[src/rtl/xbar_sw_alloc.sv]
// Switch allocator for the 5-port router crossbar (N/S/E/W/L).
// Each output runs its own round-robin arbiter with wormhole locking: once an
// input wins an output, it keeps that output until its tail flit transfers.
module xbar_sw_alloc #(
  parameter int                 ROUTE_W   = 3,
  parameter logic [ROUTE_W-1:0] IDLE_CODE = 3'b111,
  parameter int                 NPORT     = 5
) (
  input  logic                     clk,
  input  logic                     rst_n,
  input  logic [NPORT-1:0]         req_valid_i,
  input  logic [NPORT*ROUTE_W-1:0] req_dest_i,
  input  logic [NPORT-1:0]         req_tail_i,
  input  logic [NPORT-1:0]         out_ready_i,
  output logic [ROUTE_W-1:0]       address_route_n_o,
  output logic [ROUTE_W-1:0]       address_route_s_o,
  output logic [ROUTE_W-1:0]       address_route_e_o,
  output logic [ROUTE_W-1:0]       address_route_w_o,
  output logic [ROUTE_W-1:0]       address_route_l_o,
  output logic [NPORT-1:0]         out_valid_o,
  output logic [NPORT-1:0]         grant_o,
  output logic                     dest_err_o
);

  typedef enum logic {IDLE, LOCKED} lock_e;

  lock_e              lock_q   [NPORT];
  lock_e              lock_d   [NPORT];
  logic [ROUTE_W-1:0] owner_q  [NPORT];
  logic [ROUTE_W-1:0] owner_d  [NPORT];
  logic [ROUTE_W-1:0] rr_ptr_q [NPORT];
  logic [ROUTE_W-1:0] rr_ptr_d [NPORT];
  logic               dest_err_q;
  logic               dest_err_d;

  // req[o][k]: input k has a valid flit headed for output o
  logic [NPORT-1:0]   req       [NPORT];
  logic [ROUTE_W-1:0] route_sel [NPORT];

  // Request matrix and the sticky bad-destination detector
  always_comb begin
    dest_err_d = dest_err_q;
    for (int o = 0; o < NPORT; o++) begin
      for (int k = 0; k < NPORT; k++) begin
        req[o][k] = req_valid_i[k] &&
                    (req_dest_i[k*ROUTE_W +: ROUTE_W] == ROUTE_W'(o));
      end
    end
    for (int k = 0; k < NPORT; k++) begin
      if (req_valid_i[k] &&
          (req_dest_i[k*ROUTE_W +: ROUTE_W] > ROUTE_W'(NPORT - 1))) begin
        dest_err_d = 1'b1;
      end
    end
  end

  // Per-output arbitration, lock tracking, route selects and strobes
  always_comb begin
    logic owner_req;
    logic owner_tail;
    logic found;
    // NOTE: every output of this block gets a default first so that no path
    // leaves a variable unassigned, which would otherwise infer a latch.
    out_valid_o = '0;
    grant_o     = '0;
    for (int o = 0; o < NPORT; o++) begin
      lock_d[o]    = lock_q[o];
      owner_d[o]   = owner_q[o];
      rr_ptr_d[o]  = rr_ptr_q[o];
      route_sel[o] = IDLE_CODE;
      owner_req    = 1'b0;
      owner_tail   = 1'b0;
      found        = 1'b0;

      if (lock_q[o] == LOCKED) begin
        route_sel[o] = owner_q[o];
        for (int k = 0; k < NPORT; k++) begin
          if (owner_q[o] == ROUTE_W'(k)) begin
            owner_req  = req[o][k];
            owner_tail = req_tail_i[k];
          end
        end
        if (owner_req && out_ready_i[o]) begin
          out_valid_o[o] = 1'b1;
          for (int k = 0; k < NPORT; k++) begin
            if (owner_q[o] == ROUTE_W'(k)) grant_o[k] = 1'b1;
          end
          if (owner_tail) lock_d[o] = IDLE;
        end
      end else begin
        // Scan from the input after the last winner, wrapping modulo NPORT
        for (int i = 1; i <= NPORT; i++) begin
          for (int k = 0; k < NPORT; k++) begin
            if (!found && req[o][k] &&
                (k == (int'(rr_ptr_q[o]) + i) % NPORT)) begin
              found       = 1'b1;
              lock_d[o]   = LOCKED;
              owner_d[o]  = ROUTE_W'(k);
              rr_ptr_d[o] = ROUTE_W'(k);
            end
          end
        end
      end
    end
  end

  // State registers; the pointer resets to L so North wins the first round
  always_ff @(posedge clk or negedge rst_n) begin
    // NOTE: sequential state uses non-blocking assignments so every register
    // samples pre-edge values regardless of statement order.
    if (!rst_n) begin
      for (int o = 0; o < NPORT; o++) begin
        lock_q[o]   <= IDLE;
        owner_q[o]  <= '0;
        rr_ptr_q[o] <= ROUTE_W'(NPORT - 1);
      end
      dest_err_q <= 1'b0;
    end else begin
      for (int o = 0; o < NPORT; o++) begin
        lock_q[o]   <= lock_d[o];
        owner_q[o]  <= owner_d[o];
        rr_ptr_q[o] <= rr_ptr_d[o];
      end
      dest_err_q <= dest_err_d;
    end
  end

  assign address_route_n_o = route_sel[0];
  assign address_route_s_o = route_sel[1];
  assign address_route_e_o = route_sel[2];
  assign address_route_w_o = route_sel[3];
  assign address_route_l_o = route_sel[4];
  assign dest_err_o        = dest_err_q;

endmodule

[config.mk]
export PLATFORM = ihp-sg13g2
export DESIGN_NAME = xbar_sw_alloc
export DESIGN_NICKNAME = d
export VERILOG_FILES = /design/src/rtl/xbar_sw_alloc.sv
export SDC_FILE = /design/constraint.sdc
export NUM_CORES = 1
export LEC_CHECK = 0
export ABC_AREA = 1
export BUFFER_PORTS_ARGS = -buffer_cell sg13g2_buf_2
export CORE_MARGIN = 25
export CORE_UTILIZATION = 62
export CTS_BUF_LIST = sg13g2_buf_8
export CTS_CLUSTER_SIZE = 7
export DETAILED_ROUTE_END_ITERATION = 7
export GPL_TIMING_DRIVEN = 0
export PLACE_DENSITY = 0.8
export SYNTH_ARGS = -nofsm -noshare
export SYNTH_HDL_FRONTEND = slang
export SYNTH_SLANG_ARGS = --single-unit
[constraint.sdc]
create_clock -name clk -period 1.9 [get_ports clk]
set_input_delay 0 -clock clk [delete_from_list [all_inputs] [get_ports clk]]
set_output_delay 0 -clock clk [all_outputs]
set_load 0.01 [all_outputs]
==> flow_metrics.py, run 1 <==
metrics = {
    "clock_network": {
        "cts_max_level": 2,
        "cts.sinks": 26,
        "cts_tree": "built",
        "numCtsBuffers": 5,
        "clk_latency_ns": 0.14,
        "cts-root-buf": "buf_8",
        "hold_buffers": 0,
        "clock_path_buffers": 2,
        "clkSlewWorstSetupHoldPaths_ns": 0.03,
    },
    "setup_path": {
        "crit_end": "owner_q[12]",
        "crit_fanout": 5,
        "startpoint_type": "register",
        "r2r_end": "owner_q[12]",
        "r2r_slack_ns": -0.01,
        "critical_path_arrival_ns": 1.94,
        "crit_type": "register to register",
        "rr_worst_depth": 19,
        "worstReg2RegStart": "owner_q[12]",
        "crit_start": "owner_q[12]",
        "worst_ep_required_time_ns": 1.93,
        "cp-end-kind": "register",
    },
    "timing": {
        "setup_viol": 4,
        "slew_violations": 0,
        "skew_ns": 0.00185,
        "period_share_pct": 101,
        "slew_headroom_pct": 78.7,
        "drv_fanout": 0,
        "setup_slack_ns": -0.0118,
        "fmax_mhz": 523,
        "grt_setup_unrepaired": "true",
        "hold_viol_final": 0,
        "layout_min_cycle_time_ns": 1.91,
        "worst_pin_slew_ns": 0.534,
    },
    "synth": {
        "syn_area_um2": 6940,
        "yosysTopAreaCell": "dfrbpq_1",
        "ys_ff_latch": 26,
        "synth_fp_nets": 733,
        "synth_area_leaders": "dfrbpq_1 18%, nand2_1 17%, nor2_1 9.4%",
        "yosys.area.top_type_share_pct": 18.4,
        "yosysWarnings": 1,
        "yosysSeqAreaShare_pct": 18.4,
        "synth.distinct_cells": 33,
        "syn_avg_cell_area_um2": 9.90,
        "syn_inst": 701,
    },
    "status": {
        "status": "complete, but fails checks",
        "violations": "negative setup slack",
    },
    "detailed_routing": {
        "dr.pass1.iters": 4,
        "ant_nets": 0,
        "top_layer": "Metal5",
        "wirelength_um": 19400,
        "wl_metal2_um": 9300,
        "wl_per_cell_um": 23.0,
        "routed_via_density": 6.35,
        "drt-initial-drc-count": 465,
        "drc": 0,
        "vias": 5363,
        "metal3_length_um": 8030,
        "metal4_wirelength_um": 1990,
    },
    "cells_and_area": {
        "final_common_cell": "nand2_1",
        "drive_above_1_share_pct": 22.3,
        "syn_to_final_growth_pct": 21.4,
        "stdcell_area_um2": 8420,
        "finalNetCount": 876,
        "num_antenna_cells": 0,
        "num-fill-cells": 548,
        "layout_common_cells": "135 x nand2_1, 104 x inv_1, 80 x buf_1, 79 x nor2_1, 63 x buf_2",
        "final_util_pct": 78.5,
    },
    "power_and_ir_drop": {
        "p_leak_nw": 191,
        "peakVddDrop_uv": 12100,
        "p_per_area_nw_per_um2": 441,
        "total_power_w": 0.00371,
    },
    "floorplan": {
        "num_io_pins": 58,
        "initial_core_util_pct": 64.7,
        "die_h_um": 156,
        "fp.dieW_um": 156,
        "core-area_um2": 10700,
        "placement_rows": 27,
        "tap_cells": 0,
        "dieArea_um2": 24300,
    },
    "job": {
        "maxCapViolCount": 0,
    },
    "placement": {
        "place_congestion": 0.544,
        "hpwl_um": 14400,
        "dpl-instance-area_um2": 7500,
        "port_buffers": 57,
    },
    "hold_path": {
        "hold_class": "input port to register",
    },
    "global_route": {
        "track_usage_pct": 9.89,
        "grt_pass1_wl_um": 28400,
        "grt_overflow": 0,
        "antenna_found_initial": 0,
        "grt_start_max_net_pins": 9,
        "grt_pass1_vias": 4652,
    },
}
## Yosys cell counts, drive strengths merged
| master | number |
|---|---|
| a21oi | 34 |
| nand3b | 4 |
| nand2 | 179 |
| nor2 | 101 |
| nand4 | 16 |
| nor2b | 24 |
| a221oi | 3 |
| o21ai | 28 |
| nor3 | 53 |
| a22oi | 27 |
| a21o | 3 |
| nand3 | 42 |
| dfrbpq | 26 |
| buf | 14 |
| inv | 113 |
| nand2b | 13 |
| nor4 | 9 |
| or2 | 1 |
| and2 | 7 |
| and3 | 4 |
## cell families (layout without fill, tap and decap cells)
logic type	Yosys count	after routing	synth area share [%]
compound gates	95	95	13.6
simple gates	453	453	56.0
buf+inv	127	270	12.0
flops	26	26	18.4
## how the worst min path moves through the flow
stage,from,to,slack (ns),cells after the start
global route,out_ready_i[2],lock_q[2],0.16,4
global placement,dest_err_o,dest_err_o,0.24,1
floorplan,rst_n,dest_err_o,0.1,0
detailed placement,dest_err_o,dest_err_o,0.24,1
CTS,out_ready_i[2],lock_q[2],0.13,4
finish,out_ready_i[2],lock_q[2],0.15,4
## worst max-delay path: stages (launching register included)
cell      delay (ns)
dfrbpq_2        0.19
buf_8           0.07
nor2_2          0.08
nor2_2          0.07
nand2_2         0.06
nor2_2          0.05
a21oi_2         0.08
nand4_1         0.15
nor2_2          0.10
nand2_2         0.07
nor3_2          0.12
nand2_2         0.08
nor2b_2         0.08
nand3_1         0.13
nor2b_2         0.09
nand3_1         0.10
buf_2           0.13
nand2_2         0.07
nand2_2         0.06
nand2_1         0.03
## metal layers
layer | track usage [%] | vias to the layer above
Metal1 | - | 2590
Metal2 | 25.4 | 2396
Metal3 | 15.3 | 367
Metal4 | 0.0379 | 10
Metal5 | 0 | -
## layout make-up
class / count / area, um2 / area share (%)
flip-flops and latches: 26 / 1290 / 15.3
repair buffers: 138 / 1170 / 13.8
clock buffers: 5 / 118 / 1.40
plain buffers: 12 / 163 / 1.94
multi-input cells: 548 / 5040 / 59.8
inverters: 113 / 642 / 7.62
clock inverters: 2 / 10.9 / 0.129
## power by group
| part | internal [W] | switching (W) |
|---|---|---|
| logic | 0.000884 | 0.00137 |
| clock network | 0.000198 | 0.000152 |
| registers | 0.000984 | 0.000120 |
## sequential cells by signal, summed over array words and instances (netlist names)
register	count
rr_ptr_q	5
dest_err_o	1
lock_q	5
owner_q	15
## per-stage QoR
step	hold WS (ns)	setup slack [ns]	TNS, ns	std cells
after floorplan	0.0970	0.169	0	701
after global placement	0.244	-0.0383	-0.0924	758
after detailed placement	0.245	-0.305	-2.65	764
after CTS	0.130	0.00684	0	797
after global routing	0.156	-0.185	-1.60	844
final	0.147	-0.0118	-0.0327	844
## repair_timing
action | 4_1_cts | 5_1_grt
setup buffers | 26 | 50
endpoints found under the setup margin | 21 | 25
pin swaps | 20 | 45
resized for setup | 11 | 63
Note: power is estimated with default switching activity, not from simulation.
==> inputs of run 2 (changes only) <==
--- a/config.mk
+++ b/config.mk
@@ -6,14 +6,13 @@
 export NUM_CORES = 1
 export LEC_CHECK = 0
 export ABC_AREA = 1
-export BUFFER_PORTS_ARGS = -buffer_cell sg13g2_buf_2
 export CORE_MARGIN = 25
 export CORE_UTILIZATION = 62
-export CTS_BUF_LIST = sg13g2_buf_8
 export CTS_CLUSTER_SIZE = 7
 export DETAILED_ROUTE_END_ITERATION = 7
+export DONT_BUFFER_PORTS = 1
 export GPL_TIMING_DRIVEN = 0
-export PLACE_DENSITY = 0.8
+export PLACE_DENSITY = 0.74
 export SYNTH_ARGS = -nofsm -noshare
 export SYNTH_HDL_FRONTEND = slang
 export SYNTH_SLANG_ARGS = --single-unit
==> constraint.sdc (replaced) <==
create_clock -name clk -period 2.1 [get_ports clk]
set_input_delay 0 -clock clk [delete_from_list [all_inputs] [get_ports clk]]
set_output_delay 0 -clock clk [all_outputs]
set_load 0.01 [all_outputs]
==> flow_metrics.py, run 2 (synthesized netlist as in run 1, its figures left out) <==
metrics = {
    "status": {
        "status": "completed",
    },
    "setup_path": {
        "path_cells": "buf_16 > buf_4 > nor2_2 > nand2_1 > nand2_2 > nand2_1 > nand2_2 > nor2_2 > nand4_1 > nor3_2 > nand4_1 > buf_2 > nor4_2 > nand4_1 > nand2_2 > nand2_1 > nand2_2",
        "worst_ep_required_time_ns": 2.18,
        "crit_path_top_delay_cell": "dfrbpq_2",
        "max_stage_delay_ns": 0.21,
        "cp_common_cell": "nand2_2",
        "critical_path_arrival_ns": 2.08,
        "cp-end-kind": "register",
        "crit_type": "register to register",
        "crit_fanout": 8,
        "startpoint_type": "register",
    },
    "power_and_ir_drop": {
        "peakVddDrop_uv": 12400,
        "power_frac_seq_pct": 33.7,
        "total_power_w": 0.00290,
        "p_per_area_nw_per_um2": 389,
        "combPwrFrac_pct": 59.1,
        "switching_power_w": 0.00130,
        "p_int_w": 0.00160,
        "clkPwrFrac_pct": 7.1,
        "p_leak_nw": 237,
        "p_sw_share_pct": 44.7,
    },
    "clock_network": {
        "clk_latency_ns": 0.20,
        "numCtsBuffers": 5,
        "cts.sinks": 26,
        "clock_path_buffers": 2,
        "cts_tree": "built",
        "cts_max_level": 2,
        "cts-root-buf": "buf_4",
        "clkSlewWorstSetupHoldPaths_ns": 0.05,
    },
    "cells_and_area": {
        "num_antenna_cells": 0,
        "layout_common_cells": "157 x nand2_1, 111 x inv_1, 88 x nor2_1, 44 x nor3_1, 42 x nand3_1",
        "final_common_cell": "nand2_1",
        "syn_to_final_growth_pct": 7.48,
        "regMostFlops": "owner_q",
        "largest_registers": "owner_q x15, lock_q x5, rr_ptr_q x5",
        "finalNetCount": 779,
        "largest_reg_flops": 15,
        "stdcell_area_um2": 7460,
        "drive_above_1_share_pct": 11.0,
    },
    "timing": {
        "slew_headroom_pct": 77.3,
        "setup_viol": 0,
        "setup_slack_ns": 0.106,
        "skew_ns": 0.00662,
        "period_share_pct": 95.0,
        "fmax_mhz": 501,
        "layout_min_cycle_time_ns": 1.99,
        "hold_viol_final": 0,
        "worst_pin_slew_ns": 0.570,
        "slew_violations": 0,
        "drv_fanout": 0,
    },
    "floorplan": {
        "initial_core_util_pct": 64.7,
        "tap_cells": 0,
        "die_h_um": 156,
        "placement_rows": 27,
        "core-area_um2": 10700,
        "dieArea_um2": 24300,
        "num_io_pins": 58,
        "fp.dieW_um": 156,
    },
    "detailed_routing": {
        "drt-initial-drc-count": 457,
        "vias": 4847,
        "routed_via_density": 6.49,
        "wirelength_um": 17600,
        "metal3_length_um": 7260,
        "ant_nets": 0,
        "dr.pass1.iters": 4,
        "wl_metal2_um": 8750,
        "drc": 0,
        "metal4_wirelength_um": 1590,
        "wl_per_cell_um": 23.6,
    },
    "placement": {
        "dpl-instance-area_um2": 6950,
        "place_ws_ns": -0.0956,
        "port_buffers": 0,
        "hpwl_um": 14200,
        "place_congestion": 0.516,
    },
    "global_route": {
        "grt_pass1_wl_um": 26900,
        "grt_overflow": 0,
        "grt_start_max_net_pins": 27,
        "grt_pass1_vias": 4391,
        "track_usage_pct": 9.57,
        "antenna_found_initial": 0,
    },
    "job": {
        "maxCapViolCount": 0,
    },
    "hold_path": {
        "hold_class": "input port to register",
    },
}
run 2: metal layers:
metal,part of all wire [%],global-route usage (%),up-vias
Metal2,50,24.8,2202
Metal3,41,14.0,250
Metal5,0.19,0,-
Metal1,-,-,2391
Metal4,9.0,0.719,4
run 2: worst paths after layout:
check,from,endpoint,slack [ns],cells after the start
max,owner_q[3],owner_q[4],0.11,17
min,req_tail_i[0],lock_q[3],0.009,3
max reg2reg,owner_q[3],owner_q[4],0.11,17
min reg2reg,rr_ptr_q[11],rr_ptr_q[11],0.33,2
max in group asynchronous,rst_n,owner_q[4],1.19,3
min in group asynchronous,rst_n,owner_q[13],0.51,2
run 2: metrics by stage:
| stage | TNS (ns) | util, % | hold slack, ns | instances |
|---|---|---|---|---|
| floorplan | 0 | - | 0.0970 | 701 |
| global placement | 0 | 64.7 | 0.110 | 701 |
| detailed placement | -0.369 | 64.8 | 0.110 | 703 |
| CTS | 0 | 67.2 | 0.00144 | 722 |
| global route | -0.341 | 69.5 | 0.00403 | 747 |
| finish | 0 | 69.5 | 0.00852 | 747 |
run 2: power groups by stage:
stage / registers (W) / logic [W] / clock network (W)
6_report: 0.000979 / 0.00172 / 0.000207
5_1_grt: 0.000993 / 0.00189 / 0.000230
4_1_cts: 0.000972 / 0.00157 / 0.000211
3_5_place_dp: 0.000981 / 0.00150 / 0
3_3_place_gp: 0.000974 / 0.00146 / 0
2_1_floorplan: 0.000954 / 0.00119 / 0
run 2: cell type report:
type | instances | area, um2
clock buffers | 5 | 72.6
fillers | 602 | 3270
clock inverters | 2 | 10.9
inverters | 113 | 626
flip-flops and latches | 26 | 1280
plain buffers | 14 | 209
multi-input cells | 548 | 4870
repair buffers | 39 | 396
run 2: worst max-delay path, delay by kind of cell (launching register included):
kind	cells	cell delay, ns
flops	1	0.21
buf+inv	3	0.29
simple gates	14	1.39
run 2: timing repair:
item	in CTS	in global routing
endpoints found under the setup margin	8	23
resized for setup	0	17
endpoints found under the hold margin	29	0
hold buffers	9	0
gates cloned	0	0
pin swaps	1	15
setup buffers	3	21
